[src/rtl/vc_allocator_if.sv]
// Bundle between the router input ports and the VC allocator. The input-port side
// (master) raises head-flit requests and downstream releases; the allocator (slave)
// answers with one-cycle grant pulses carrying the granted downstream VC id.
interface vc_allocator_if #(
  parameter int unsigned VcNum   = 2,
  parameter int unsigned PortNum = 5
);

  localparam int unsigned VcSize = (VcNum > 1) ? $clog2(VcNum) : 1;
  localparam int unsigned PortW  = (PortNum > 1) ? $clog2(PortNum) : 1;

  // [p][v]: input VC v of port p holds a head flit that needs a downstream VC
  logic [PortNum-1:0][VcNum-1:0]             vc_request;
  // [p][v]: routed output port of that head flit
  logic [PortNum-1:0][VcNum-1:0][PortW-1:0]  out_port;
  // [o][w]: one-cycle pulse, downstream VC w behind output o has been freed
  logic [PortNum-1:0][VcNum-1:0]             idle_downstream_vc;
  // [p][v]: one-cycle grant pulse
  logic [PortNum-1:0][VcNum-1:0]             vc_valid;
  // [p][v]: granted downstream VC id, meaningful only with vc_valid
  logic [PortNum-1:0][VcNum-1:0][VcSize-1:0] vc_new;

  modport master (
    output vc_request,
    output out_port,
    output idle_downstream_vc,
    input  vc_valid,
    input  vc_new
  );

  modport slave (
    input  vc_request,
    input  out_port,
    input  idle_downstream_vc,
    output vc_valid,
    output vc_new
  );

endinterface

[src/rtl/vc_allocator.sv]
// Virtual-channel allocator. Keeps a free bit per downstream VC of every output port,
// runs one round-robin arbiter per output port over all input VCs, and hands the
// lowest free downstream VC to each winner. Grants are registered: a request sampled
// at one edge produces a single-cycle vc_valid pulse after that edge.
module vc_allocator #(
  parameter int unsigned VcNum   = 2,
  parameter int unsigned PortNum = 5
) (
  input  logic          clk,
  input  logic          rst,
  vc_allocator_if.slave bus
);

  localparam int unsigned VcSize = (VcNum > 1) ? $clog2(VcNum) : 1;
  localparam int unsigned PortW  = (PortNum > 1) ? $clog2(PortNum) : 1;
  // Requester r = p*VcNum + v; this matches the bit order of the packed [p][v] arrays.
  localparam int unsigned ReqNum = PortNum * VcNum;
  localparam int unsigned PtrW   = (ReqNum > 1) ? $clog2(ReqNum) : 1;

  typedef logic [PortNum-1:0][VcNum-1:0] vc_mask_t;
  typedef logic [ReqNum-1:0]             req_vec_t;
  typedef logic [PtrW-1:0]               ptr_t;
  typedef logic [VcSize-1:0]             vc_id_t;

  // Registered state
  vc_mask_t                 avail_q, avail_d;
  logic [PortNum-1:0][PtrW-1:0] rr_q, rr_d;
  req_vec_t                 vc_valid_q, vc_valid_d;
  logic [ReqNum-1:0][VcSize-1:0] vc_new_q, vc_new_d;

  // Combinational arbitration results, one entry per output port
  req_vec_t                 eligible;
  req_vec_t                 req_by_out [PortNum];
  logic     [PortNum-1:0]   grant_en;
  ptr_t                     grant_win  [PortNum];
  vc_id_t                   grant_vc   [PortNum];

  // First set bit of req at or after ptr, wrapping around the requester range.
  function automatic ptr_t rr_pick(input req_vec_t req, input ptr_t ptr);
    ptr_t        pick;
    logic        hit;
    int unsigned idx;
    pick = '0;
    hit  = 1'b0;
    for (int unsigned k = 0; k < ReqNum; k++) begin
      idx = 32'(ptr) + k;
      if (idx >= ReqNum) begin
        idx = idx - ReqNum;
      end
      if (!hit && req[idx]) begin
        hit  = 1'b1;
        pick = ptr_t'(idx);
      end
    end
    return pick;
  endfunction

  // Lowest-index set bit; scanning downwards leaves the lowest one selected.
  function automatic vc_id_t first_free(input logic [VcNum-1:0] free);
    vc_id_t sel;
    sel = '0;
    for (int w = int'(VcNum) - 1; w >= 0; w--) begin
      if (free[w]) begin
        sel = vc_id_t'(w);
      end
    end
    return sel;
  endfunction

  // Pointer advance past the winner, modulo the requester count.
  function automatic ptr_t ptr_after(input ptr_t win);
    ptr_t nxt;
    if (32'(win) == ReqNum - 1) begin
      nxt = '0;
    end else begin
      nxt = win + 1'b1;
    end
    return nxt;
  endfunction

  // A requester that is being granted this cycle is masked so it is never granted twice.
  always_comb begin
    eligible = bus.vc_request & ~vc_valid_q;
  end

  // Split eligible requesters by the output port their head flit is routed to.
  always_comb begin
    for (int unsigned o = 0; o < PortNum; o++) begin
      req_by_out[o] = '0;
      for (int unsigned r = 0; r < ReqNum; r++) begin
        req_by_out[o][r] = eligible[r] &&
                           (bus.out_port[r / VcNum][r % VcNum] == PortW'(o));
      end
    end
  end

  // Per-output arbitration: only registered availability is used, so a release
  // arriving this cycle is not bypassed into this cycle's allocation.
  always_comb begin
    for (int unsigned o = 0; o < PortNum; o++) begin
      grant_en[o]  = (|avail_q[o]) && (|req_by_out[o]);
      grant_win[o] = rr_pick(req_by_out[o], rr_q[o]);
      grant_vc[o]  = first_free(avail_q[o]);
    end
  end

  // Next-state: apply releases, consume granted VCs, advance pointers, form grant pulses.
  always_comb begin
    avail_d    = avail_q | bus.idle_downstream_vc;
    rr_d       = rr_q;
    vc_valid_d = '0;
    vc_new_d   = '0;
    for (int unsigned o = 0; o < PortNum; o++) begin
      if (grant_en[o]) begin
        // Each requester targets a single output, so no two ports write the same index.
        vc_valid_d[grant_win[o]]        = 1'b1;
        vc_new_d[grant_win[o]]          = grant_vc[o];
        avail_d[o][grant_vc[o]]         = 1'b0;
        rr_d[o]                         = ptr_after(grant_win[o]);
      end
    end
  end

  // State registers with synchronous active-low reset; reset drops in-flight grants.
  always_ff @(posedge clk) begin
    if (!rst) begin
      avail_q    <= '1;
      rr_q       <= '0;
      vc_valid_q <= '0;
      vc_new_q   <= '0;
    end else begin
      avail_q    <= avail_d;
      rr_q       <= rr_d;
      vc_valid_q <= vc_valid_d;
      vc_new_q   <= vc_new_d;
    end
  end

  // Grant outputs come straight from registers; flat requester order equals [p][v] packing.
  always_comb begin
    bus.vc_valid = vc_valid_q;
    bus.vc_new   = vc_new_q;
  end

endmodule

[src/flat_wrapper.sv]
// flat-port wrapper written by rule: the top's interface ports become plain ports
module vc_allocator_flat 
#(
  parameter int unsigned VcNum   = 2,
  parameter int unsigned PortNum = 5
)
  (clk, rst, bus_vc_request, bus_out_port, bus_idle_downstream_vc, bus_vc_valid, bus_vc_new);
  vc_allocator_if #(.VcNum(VcNum), .PortNum(PortNum)) bus_i ();
  input  logic clk;
  input  logic rst;
  input wire logic [$bits(bus_i.vc_request)-1:0] bus_vc_request;
  input wire logic [$bits(bus_i.out_port)-1:0] bus_out_port;
  input wire logic [$bits(bus_i.idle_downstream_vc)-1:0] bus_idle_downstream_vc;
  output wire logic [$bits(bus_i.vc_valid)-1:0] bus_vc_valid;
  output wire logic [$bits(bus_i.vc_new)-1:0] bus_vc_new;
  assign bus_i.vc_request = bus_vc_request;
  assign bus_i.out_port = bus_out_port;
  assign bus_i.idle_downstream_vc = bus_idle_downstream_vc;
  assign bus_vc_valid = bus_i.vc_valid;
  assign bus_vc_new = bus_i.vc_new;
  vc_allocator #(.VcNum(VcNum), .PortNum(PortNum)) u_core (.clk(clk), .rst(rst), .bus(bus_i));
endmodule
[config.mk]
export PLATFORM = asap7
export DESIGN_NAME = vc_allocator_flat
export DESIGN_NICKNAME = d
export VERILOG_FILES = /design/src/rtl/vc_allocator_if.sv /design/src/rtl/vc_allocator.sv /design/src/flat_wrapper.sv
export SDC_FILE = /design/constraint.sdc
export NUM_CORES = 1
export LEC_CHECK = 0
export BUFFER_PORTS_ARGS = -buffer_cell BUFx2_ASAP7_75t_R
export CORE_ASPECT_RATIO = 1.5
export CORE_MARGIN = 0.5
export CORE_UTILIZATION = 50
export CORNER = TC
export DETAILED_ROUTE_END_ITERATION = 6
export PLACE_DENSITY = 0.73
export SYNTH_ARGS = -nofsm -noshare
export SYNTH_HDL_FRONTEND = slang
export SYNTH_SLANG_ARGS = --single-unit
[constraint.sdc]
# times in ps, capacitances in fF
create_clock -name clk -period 1130 [get_ports clk]
set_clock_uncertainty 15 [all_clocks]
set_input_delay 56.5 -clock clk [delete_from_list [all_inputs] [get_ports clk]]
set_output_delay 56.5 -clock clk [all_outputs]
set_load 3 [all_outputs]
Word level (Yosys, flattened, before mapping)
Index checks and enable logic that the tools add are counted.
W data, S select, Z words.

storage, ports and cells
  logic and storage cells = 778
  register bits after elaboration = 50
  output and inout bits = 20

cells by class
  multiplexer cells = 299
  magnitude comparators = 120
  reductions and logical operators = 175
  eq/ne operators = 45
  bitwise gates (word level) = 18
  add/subtract/negate cells = 100

operators by type and width
  kind                     count
  $lt A32 B5 Y1 const B    50
  $mux W32                 50
  $ge A32 B4 Y1 const B    45
  $sub A32 B4 Y32 const B  45
  $mux W4                  55
  $bmux W1 S4              50
  $mux W1                  115
  $logic_and A1 B1 Y1      110
  $add A4 B3 Y5 const B    20
  $mux W10                 10
  $eq A3 B2 Y1 const B     20
  $add A4 B2 Y5 const B    10
  $add A4 B4 Y5 const B    10
  $or A10 B10 Y10          5
  $reduce_or A10 Y1        5
  $logic_not A1 Y1         45
  $bwmux W10               4
  $eq A3 B1 Y1 const B     10
  $eq A3 B3 Y1 const B     10
  $logic_not A3 Y1         10
  $add A4 B1 Y5 const B    5
  $lt A4 B5 Y1 const B     5
  $sub A4 B4 Y5 const B    5
  $add A4 B1 Y4 const B    5
  13 further kinds         58

Longest topological paths before layout
Gate-level depths: netlist of run 1.

  depth after elaboration = 47
  mapped depth = 18
  mapped depth without buffers = 13

Worst setup path after synthesis of run 1
Ideal clock, no wire load.

  path kind = reg-to-reg
  start = register u_core.rr_q[0] in the netlist's numbering
  end = register u_core.vc_new_q (netlist bit u_core.bus.vc_new[0])
  required time = 1094.9 ps
  slack = 520.2 ps
  arrival time = 574.7 ps
  setup time = 20.1 ps
  buffers on the path = 1
  period minus slack after synthesis = 609.8 ps
  cell stages (with the launch flop) = 15
  path through = DFFHQNx1 -> BUFx2 -> NOR2x1 -> AND3x1 -> OR3x1 -> AOI211x1 -> AOI221x1 -> AND5x1 -> OA211x2 -> OR3x1 -> OR4x1 -> OR3x1 -> OR4x1 -> AOI21x1 -> OA211x2

between the ends
  word-level cells in the longest chain between the ends = 46
  elaborated cells between the ends (all ways) = 111

ends and longest elaborated chain
  what                                                                      line                 RTL
  start, declared                                                           vc_allocator.sv:27   logic [PortNum-1:0][PtrW-1:0] rr_q, rr_d;
  start signal, assigned                                                    vc_allocator.sv:133  rr_q <= rr_d;
  parallel branches: the longest is 31 deep, another holds $sub A32 B4 Y32  -
  $mux W4 (*)                                                               vc_allocator.sv:50   if (!hit && req[idx]) begin
  $lt A4 B5 Y1 (not written as such) or $ge A4 B1 Y1 (tied branches)        vc_allocator.sv:117  vc_new_d[grant_win[o]] = grant_vc[o];
  $logic_and A1 B1 Y1 (not written as such)                                 vc_allocator.sv:117
  $mux W1 (not written as such)                                             vc_allocator.sv:117
  $demux W1 S4 (*)                                                          vc_allocator.sv:117
  $and A10 B10 Y10 (no source line) (*)                                     -
  $mux W10 (*)                                                              vc_allocator.sv:114  if (grant_en[o]) begin
  $bwmux W10                                                                vc_allocator.sv:117
  $mux W10 (*)                                                              vc_allocator.sv:114
  $bwmux W10                                                                vc_allocator.sv:117
  $mux W10 (*)                                                              vc_allocator.sv:114
  $bwmux W10                                                                vc_allocator.sv:117
  $mux W10 (*)                                                              vc_allocator.sv:114
  $bwmux W10                                                                vc_allocator.sv:117
  $mux W10 (*)                                                              vc_allocator.sv:114
  end signal, assigned                                                      vc_allocator.sv:135  vc_new_q <= vc_new_d;
  end, declared                                                             vc_allocator.sv:29   logic [ReqNum-1:0][VcSize-1:0] vc_new_q, vc_new_d;

Every way passes the cells marked *. The select of a mux whose other input is x is not followed.
A chain may end at the register's enable or synchronous reset.

Worst setup path after layout of run 1
  start = register u_core.rr_q[15] in the netlist's numbering
  end = register u_core.vc_valid_q[0] (netlist: u_core.bus.vc_valid[0])

between the ends
  word-level cells in the longest chain between the ends = 40
  elaborated cells between the ends (all ways) = 105

ends and longest elaborated chain
  what                                                                      line                 RTL
  parallel branches: the longest is 31 deep, another holds $sub A32 B4 Y32  -
  $mux W4 (*)                                                               vc_allocator.sv:50
  $lt A4 B5 Y1 (not written as such) or $ge A4 B1 Y1 (tied branches)        vc_allocator.sv:116  vc_valid_d[grant_win[o]] = 1'b1;
  $logic_and A1 B1 Y1 (not written as such)                                 vc_allocator.sv:116
  $mux W1 (not written as such)                                             vc_allocator.sv:116
  $demux W1 S4 (*)                                                          vc_allocator.sv:116
  $or A10 B10 Y10 (no source line) (*)                                      -
  $mux W10 (*)                                                              vc_allocator.sv:114
  $or A10 B10 Y10 (no source line)                                          -
  $mux W10 (*)                                                              vc_allocator.sv:114
  end signal, assigned                                                      vc_allocator.sv:134  vc_valid_q <= vc_valid_d;
  end, declared                                                             vc_allocator.sv:28   req_vec_t vc_valid_q, vc_valid_d;

Marked as above.

==> metrics.txt, run 1 <==
FILL cells=2194; share of the synthesized area in the top cell type=7.224%; post-synthesis simple-gate area fraction=43.90%; fin. max-slew vios=0; Worst Hold Class=in -> reg; Rows=92; CP max-delay cell=DFFHQNx1; Pwr Total=1888 uW; critical path required time=1163 ps; Seq/Total Area, Yosys=between 6 and 7%; Final Hold Vio Count=0; M4 wire length=892 microns; gr usage total=17.07%; length of routed wiring on M2=~1.8 mm; max-cap violation count=0; largest family of logic cells by synthesized area=simple AND/OR/NAND/NOR gates; area of the multi-input gates=179.4 sq um; WL final=between 6 and 7 mm; Num CTS Buffers=5; Max Fclk=1273 MHz; Clock transition at path regs=23 ps; synth cell count leaders=NAND2x1 (173), AND2x2 (169), BUFx2 (130), AO21x1 (125), INVx1 (115); post_cts resized=0; Die Y=roughly 26 microns; M3 WL=3.682 mm; Top delay family on crit path=simple AND/OR/NAND/NOR gates; max incr delay on CP=between 100 and 150 ps; crit-path cells=INVx1, AO211x2, OA211x2, OR4x1, AND3x1, OR5x1, OR3x1, OA211x2, NAND3x1, NOR3x1, AND2x2, OR4x1, AND2x2; largest net degree at the start of global routing=50; Via density=10.16; post-synthesis xor/xnor area fraction=3.369%; TritonCTS clock tree=done; top-count cell post-synth=NAND2x1; DRC=0; hold_buf cts=0; prevailing post-synth register cell=DFFHQNx1; Root Driver=BUFx8; minimum clock period=785.5 ps; Critical Path Fanout Max=23; Area contributors post-synth=NAND2x1 (7.2%), AND2x2 (7.1%), DFFHQNx1 (7.0%); hold_sp=bus_idle_downstream_vc[5]; # nets final=slightly below 2000; Post-Syn Area=209.5 sq um; I/O Buffers=71; CP startpoint kind=flop; Crit. End Element=flop; synthesized-area fraction occupied by adder cells=0%; Clock Path Buffers=2; Synth Register Bits=50; diode count=0; Ports=72; post-layout util=51.38%; Die X=17.71 microns; Slew headroom=19.66%; H-tree depth=2; Post-DRT Antenna Nets=0; GRT Residual Overflow=0; post-synth top area cell=NAND2x1; Detailed Place HPWL=5.502 mm; RSZ-0062 raised after global routing=no; First-pass DRT Iterations=4; fraction of final layout cells sized beyond drive strength 1=32.32%; Setup CP Type=reg -> reg; Crit. Startpoint=u_core.rr_q[15]$_SDFFE_PN0P_; Syn Nets=2010; reg2reg setup slack=345 ps; register area=roughly 15 sq um; setup violators final=0; Synth-to-Final Area Change=1.329%; worst r2r src=u_core.rr_q[15]$_SDFFE_PN0P_; Unique masters post-synth=47; Worst Path Buf+Inv=1; Worst Tran Pin Value=257.1 ps; maximum VDD drop=4.754 mV; core region area=~410 sq um; clock sinks=50; Cell Pwr Density=8896 nW/um^2; per-cell routed wire length=3.302 microns; Mapped Cells=1958; vias in the first global route=18320; Clock Latency Late Sink=roughly 54 ps; die area=461.7 sq um; P_leak=0.1840 uW; Yosys warnings=1; post-synthesis compound-gate area fraction=38.36%; asr flop ratio synth=0%; Mean Syn Cell Area=0.1070 sq um; routability cong.=0.7143; status=complete, no violations; crit path DAT=between 800 and 900 ps; post-CTS setup buffers=0; Initial DRC Count=553; initial core utilization=between 50 and 60%; TNS Setup=0 ps; DR vias=21300; period utilization=69.51%; first-pass GRT wire length=around 10 mm
## cells by family (layout without fill, tap and decap cells)
group / after synthesis / count (layout)
simple gates: 966 / 966
buf+inv: 254 / 208
compound gates: 644 / 644
xor+xnor: 44 / 44
flops: 50 / 50
## metrics by stage
step | area [sq um] | cells | hold slack (ps) | worst slack, ps
final | 212.3 | 2096 | 6.619 | 344.5
after global routing | 212.3 | 2096 | 7.684 | 333.6
after CTS | 212.3 | 2096 | 7.748 | 362.9
after detailed placement | 210.7 | 2088 | 60.61 | 365.2
after global placement | 210.7 | 2088 | 57.92 | 378.4
after floorplan | 209.5 | 1958 | 47.99 | 520.2
## cell type report
| class | count | area share, % |
|---|---|---|
| multi-input cells | 1654 | 84.50 |
| well taps | 184 | 2.528 |
| clock inverters | 1 | 0.05495 |
| repair buffers | 84 | 2.974 |
| flip-flops and latches | 50 | 6.869 |
| inverters | 116 | 2.397 |
| clock buffers | 7 | 0.6731 |
## path summary, 6_finish.rpt
kind,depth (start not counted),endpoint
worst max-delay path,13,u_core.bus.vc_valid[0]$_SDFF_PN0_
worst min-delay path,3,u_core.avail_q[5]$_SDFF_PN1_
worst max register to register,13,u_core.bus.vc_valid[0]$_SDFF_PN0_
worst min register to register,2,u_core.avail_q[7]$_SDFF_PN1_
## registers in the layout, summed over array words and instances, names as in the netlist
| register | count |
|---|---|
| u_core.rr_q | 20 |
| u_core.bus.vc_valid | 10 |
| u_core.bus.vc_new | 10 |
| u_core.avail_q | 10 |
## tightest hold or removal path, cell delays in order
cell and delay (ps):
BUFx2 15, OAI22x1 10, NAND2x1 8
## cells in the final DEF (no fill, tap or decap), types with 7 or more instances in the layout
cell type and count:
NAND2x1 173, AND2x2 169, AO21x1 125, INVx1 115, AND3x1 109, OA211x2 96
OR3x1 92, OA21x2 89, OR4x1 83, NOR2x1 83, BUFx2 71, AND4x1 67
OR5x1 66, AOI21x1 59, OR2x2 55, DFFHQNx1 50, AO32x1 44, OAI21x1 42
AND5x1 37, AO221x1 35, XNOR2x2 31, AOI22x1 28, AOI221x1 17, AO211x2 17
OA31x2 17, AO22x1 16, AOI211x1 15, NAND3x1 13, XOR2x2 13, NOR3x1 13
BUFx3 13, OAI22x1 12, AO33x2 10, OA22x2 7
## layer usage
metal  GRT usage (%)  part of all wire [%]  vias up
M7            0.8021                  0.52        -
M2             31.67                    26    11220
M6            0.1928                  0.10        8
M5             7.410                   6.8       11
M4             2.747                    13      342
M1                 -                     -     7467
M3             39.58                    53     2252
## where the power goes
group	switching [uW]	internal, uW
combinational	981	740
clock	21.2	26.3
sequential	35.4	84.3
total	1040	851
Power figures use the tool's default switching activity.
==> run 2: changes to the inputs <==
ABC_AREA = 1   (was default)
PLACE_DENSITY = 0.76   (was 0.73)
clock period = 700 ps   (was 1130 ps; I/O delays follow)
==> metrics.txt, run 2 <==
worst r2r src=u_core.bus.vc_valid[2]$_SDFF_PN0_; TritonCTS clock tree=done; synth cell count leaders=INVx1 (380), NOR2x1 (347), NAND2x1 (339), AOI21x1 (173), AO21x1 (149); asr flop ratio synth=0% (unchanged); hold_sp=bus_idle_downstream_vc[2]; critical path required time=722 ps (-441 ps); DRC=0 (unchanged); most frequent cells in the layout=INVx1 (380), NOR2x1 (347), NAND2x1 (339); Die Y=26.42 microns (+1.4%); CP startpoint kind=flop; Clock Path Buffers=2 (unchanged); post_cts resized=0 (unchanged); routability cong.=0.6205 (-13%); max reg flops=20 (unchanged); Detailed Place HPWL=4.754 mm (-14%); Initial DRC Count=275 (-50%); status=complete, no violations; fin. max-slew vios=0 (unchanged); H-tree depth=2 (unchanged); core region area=429.0 sq um (+3.8%); Mapped Cells=2183 (+11%); per-cell routed wire length=2.223 microns (-33%); FILL cells=2334 (+6.4%); Post-Syn Area=215.5 sq um (+2.9%); Synth Register Bits=50 (unchanged); Num CTS Buffers=5 (unchanged); First-pass DRT Iterations=4 (unchanged); Final Hold Vio Count=0 (unchanged); largest net degree at the start of global routing=31 (-38%); Rows=94 (+2.2%); Area contributors post-synth=NOR2x1 (14%), NAND2x1 (14%), AOI21x1 (9.4%); Mean Syn Cell Area=0.09870 sq um (-7.7%); Clock Latency Late Sink=52 ps (-2 ps); most common cell after layout, fill and taps aside=INVx1; max-cap violation count=0 (unchanged); cell area after layout=226.0 sq um (+6.5%); gr usage total=13.68% (-3.4 points); die area=474.3 sq um (+2.7%); clock sinks=50 (unchanged); GRT Residual Overflow=0 (unchanged); top-count cell post-synth=INVx1; setup violators final=0 (unchanged); initial core utilization=50.23% (-0.48 points); Syn Nets=2235 (+11%); Synth-to-Final Area Change=4.899%; Seq/Total Area, Yosys=6.767% (-0.19 points); first-pass GRT wire length=8.294 mm (-17%); Yosys warnings=1 (unchanged); DR vias=17780 (-17%); crit path DAT=694 ps (-125 ps); I/O Buffers=71 (unchanged); R2R cell count=23 (+10); Worst Tran Pin Value=134.2 ps (-122.9 ps); register with the most flip-flops=u_core.rr_q; RSZ-0062 raised after global routing=no; diode count=0 (unchanged); Max Fclk=1488 MHz (+17%); Post-DRT Antenna Nets=0 (unchanged); Area after DPL=223.5 sq um (+6.0%); Crit. End Element=flop; Via density=7.300 (-28%); RR Endpoint=u_core.bus.vc_valid[7]$_SDFF_PN0_; Unique masters post-synth=44 (-6.4%); Worst Hold Class=in -> reg; reg2reg setup slack=28 ps (-316 ps); # nets final=2298 (+17%); Critical Path Fanout Max=7 (-70%); minimum clock period=672.0 ps (-113.5 ps); post-layout util=52.69% (+1.3 points); prevailing post-synth register cell=DFFHQNx1; share of the synthesized area in the top cell type=14.09% (+6.9 points); fraction of final layout cells sized beyond drive strength 1=17.94% (-14 points); Root Driver=BUFx8; WL final=5.414 mm (-22%); TNS Setup=0 ps (unchanged); Crit. Startpoint=u_core.bus.vc_valid[2]$_SDFF_PN0_; vias in the first global route=16490 (-10%); Setup CP Type=reg -> reg; Clock transition at path regs=21 ps (-2 ps); post-synth top area cell=NOR2x1; WHS=5.229 ps (-1.390 ps); Slew headroom=58.06% (+38 points); end of the critical path=u_core.bus.vc_valid[7]$_SDFF_PN0_; Die X=17.95 microns (+1.3%); Ports=72 (unchanged); period utilization=96.00% (+26 points)
run 2: cell count changes after synthesis, sizes merged, moves of 69 or more:
| cell | before | now |
|---|---|---|
| AND2 | 172 | 95 |
| AOI21 | 59 | 173 |
| OR4 | 83 | 7 |
| OA211 | 96 | 8 |
| NAND2 | 174 | 361 |
| OR3 | 92 | 23 |
| BUF | 138 | 42 |
| INV | 116 | 417 |
| NAND3 | 13 | 112 |
| NOR2 | 83 | 369 |
run 2: cell type report:
type	count	area, sq um	area share, %
clock inverters	1	0.07290	0.03225
multi-input cells	1674	177.8	78.68
repair buffers	98	7.392	3.271
flip-flops and latches	50	14.58	6.451
well taps	188	5.482	2.425
clock buffers	7	1.750	0.7741
inverters	417	18.91	8.367
run 2: how the worst min path moves through the flow:
stage                                         to  cells after the start
floorplan           u_core.avail_q[0]$_SDFF_PN1_                      1
global placement    u_core.avail_q[2]$_SDFF_PN1_                      2
detailed placement  u_core.avail_q[2]$_SDFF_PN1_                      2
CTS                 u_core.avail_q[2]$_SDFF_PN1_                      3
global route        u_core.avail_q[2]$_SDFF_PN1_                      3
finish              u_core.avail_q[2]$_SDFF_PN1_                      3
run 2: logic make-up (layout without fill, tap and decap cells):
group                  after synthesis  count (layout)  share of synthesized area [%]
flip-flops                          50              50                          6.767
buffers and inverters              459             523                          10.70
XOR/XNOR                            16              16                          1.191
AO/OA/AOI/OAI                      560             560                          28.70
AND/OR/NAND/NOR                   1098            1098                          52.64
run 2: per-stage QoR:
step,instances,setup WS [ps]
global route,2435,5.082
floorplan,2183,138.6
CTS,2435,41.15
global placement,2417,50.69
detailed placement,2417,45.53
finish,2435,28.02
run 2: routing by layer:
metal / part of all wire, % / track usage (%) / wire [microns]
M4: 9.0 / 2.155 / 487
M5: 2.4 / 2.314 / 130
M2: 32 / 27.46 / 1726
M6: 0 / 0 / 0
M7: 0 / 0 / 0
M3: 57 / 33.12 / 3070
run 2: worst max-delay path, cell delays in order, from the launching register on:
cell      delay [ps]
DFFHQNx1          70
NAND2x1           36
NOR2x1            34
NAND2x1           34
NAND2x1           15
NAND2x1           28
INVx1             24
NAND2x1           18
AOI21x1           14
OAI21x1           27
NAND2x2           20
NOR2x2            25
NAND2x2           18
NOR2x1            25
NAND2x1           14
NAND2x1           19
NOR2x1            16
NAND3x1           20
NOR2x1            26
NOR2x1            49
NAND2x1           36
NAND2x1           29
NOR2x1            19
AOI21x1           14
run 2: repair_timing:
action,4_1_cts,5_1_grt
setup buffers,0,0
hold endpoints to repair,10,0
hold buffers,10,0
Power of run 2 is left out: the tool's default activity adds up to more than one toggle a clock period on the data nets, which glitch-free logic cannot reach.
==> run 3: changes to the inputs <==
PLACE_DENSITY = 0.73   (was 0.76)
clock period = 850 ps   (was 700 ps; I/O delays follow)
==> metrics.txt, run 3 (synthesis gave the netlist of run 2 again) <==
status=complete, no violations; Die Y=26.42 microns (unchanged); TNS Setup=0 ps (unchanged); DR vias=17740 (-0.20%); Ports=72 (unchanged); Critical Path Fanout Max=17 (+10); Synth-to-Final Area Change=4.216%; Slew headroom=41.56% (-16 points); post_cts resized=0 (unchanged); WHS=0.3031 ps (-4.926 ps); Final Hold Vio Count=0 (unchanged); critical path required time=881 ps (+159 ps); Clock Latency Late Sink=54 ps (+2 ps); diode count=0 (unchanged); Worst Hold Class=in -> reg; crit path DAT=736 ps (+42 ps); Crit. End Element=flop; M4 usage=1.824% (-0.33 points); Post-DRT Antenna Nets=0 (unchanged); most common cell after layout, fill and taps aside=INVx1; Num CTS Buffers=5 (unchanged); per-cell routed wire length=2.238 microns (+0.64%); Rows=94 (unchanged); # nets final=2283 (-0.65%); max reg flops=20 (unchanged); TritonCTS clock tree=done; M3 global-route usage=33.26% (+0.14 points); Root Driver=BUFx8; first-pass GRT wire length=8.377 mm (+1.0%); minimum clock period=705.3 ps (+33.36 ps); GRT Residual Overflow=0 (unchanged); setup violators final=0 (unchanged); initial core utilization=50.23% (unchanged); Initial DRC Count=269 (-2.2%); DRC=0 (unchanged); CP startpoint kind=flop; RSZ-0062 raised after global routing=no; routability cong.=0.6163 (-0.68%); largest net degree at the start of global routing=24 (-23%); vias in the first global route=16670 (+1.1%); Most Crowded Layer GR=M3; Worst Tran Pin Value=187.0 ps (+52.78 ps); I/O Buffers=71 (unchanged); period utilization=82.98% (-13 points); First-pass DRT Iterations=4 (unchanged); Max Fclk=1418 MHz (-4.7%); WL final=5.415 mm (about the same); Setup CP Type=reg -> reg; register with the most flip-flops=u_core.rr_q; H-tree depth=2 (unchanged); fraction of final layout cells sized beyond drive strength 1=17.38% (-0.55 points); fin. max-slew vios=0 (unchanged); Clock transition at path regs=20 ps (about the same); gr usage total=13.78% (+0.099 points); M2 usage=27.74% (+0.28 points); core region area=429.0 sq um (unchanged); Die X=17.95 microns (unchanged); Via density=7.331 (+0.42%); most frequent cells in the layout=INVx1 (380), NOR2x1 (347), NAND2x1 (339); Clock Path Buffers=2 (unchanged); clock sinks=50 (unchanged); Detailed Place HPWL=4.779 mm (+0.52%); max-cap violation count=0 (unchanged); die area=474.3 sq um (unchanged)
==> run 3: cell types whose count changed in the layout (fill, tap and decap cells not counted), sizes merged <==
cell,previous run,this run
CKINVDC,0,2
BUF,105,88
==> run 3: per-stage QoR <==
step / area [sq um] / util (%) / cells / worst slack [ps]
floorplan: 215.5 / - / 2183 / 288.6
finish: 224.5 / 52.35 / 2420 / 144.7
global route: 224.5 / 52.35 / 2420 / 116.1
CTS: 224.5 / 52.35 / 2420 / 150.9
detailed placement: 222.4 / 51.85 / 2405 / 152.6
global placement: 222.4 / 51.85 / 2405 / 160.0
==> run 3: layer usage <==
metal	vias up	routed length, microns
M7	-	0
M6	0	0
M5	0	165
M4	116	469
M3	1020	3049
M2	9512	1730
M1	7093	-
==> run 3: final cells by class <==
class,count,area [sq um]
Fill cell,2383,204.4
Multi-Input combinational cell,1674,177.8
Inverter,417,18.91
Sequential cell,50,14.58
Timing Repair Buffer,83,6.124
Tap cell,188,5.482
Clock buffer,5,0.8748
Clock inverter,3,0.7436
==> run 3: critical path, stage by stage (launching register included) <==
cell and delay [ps]:
DFFHQNx1 132, INVx2 75, OR4x1 55, NAND2x1 31
AND2x2 33, AOI21x1 18, NAND2x2 26, NOR2x2 24
NAND2x2 24, NOR2x2 18, NAND2x1 25, NOR2x1 17
NOR2x1 17, NAND3x1 14, NOR2x1 25, NOR2x1 42
NAND2x1 52, NAND2x1 20, NOR2x1 14, AOI21x1 10
==> run 3: final timing paths <==
| check | depth (start not counted) | slack [ps] | start | to |
|---|---|---|---|---|
| worst max-delay path | 19 | 145 | u_core.rr_q[16]$_SDFFE_PN0P_ | u_core.bus.vc_valid[7]$_SDFF_PN0_ |
| worst min-delay path | 3 | 0.3 | bus_idle_downstream_vc[1] | u_core.avail_q[1]$_SDFF_PN1_ |
| worst max register to register | 19 | 145 | u_core.rr_q[16]$_SDFFE_PN0P_ | u_core.bus.vc_valid[7]$_SDFF_PN0_ |
| worst min register to register | 1 | 51 | u_core.avail_q[8]$_SDFF_PN1_ | u_core.avail_q[8]$_SDFF_PN1_ |
==> run 3: timing repair <==
action,4_1_cts,5_1_grt
setup buffers,0,0
hold endpoints to repair,7,0
hold buffers,7,0
Power of run 3 is left out for the same reason.
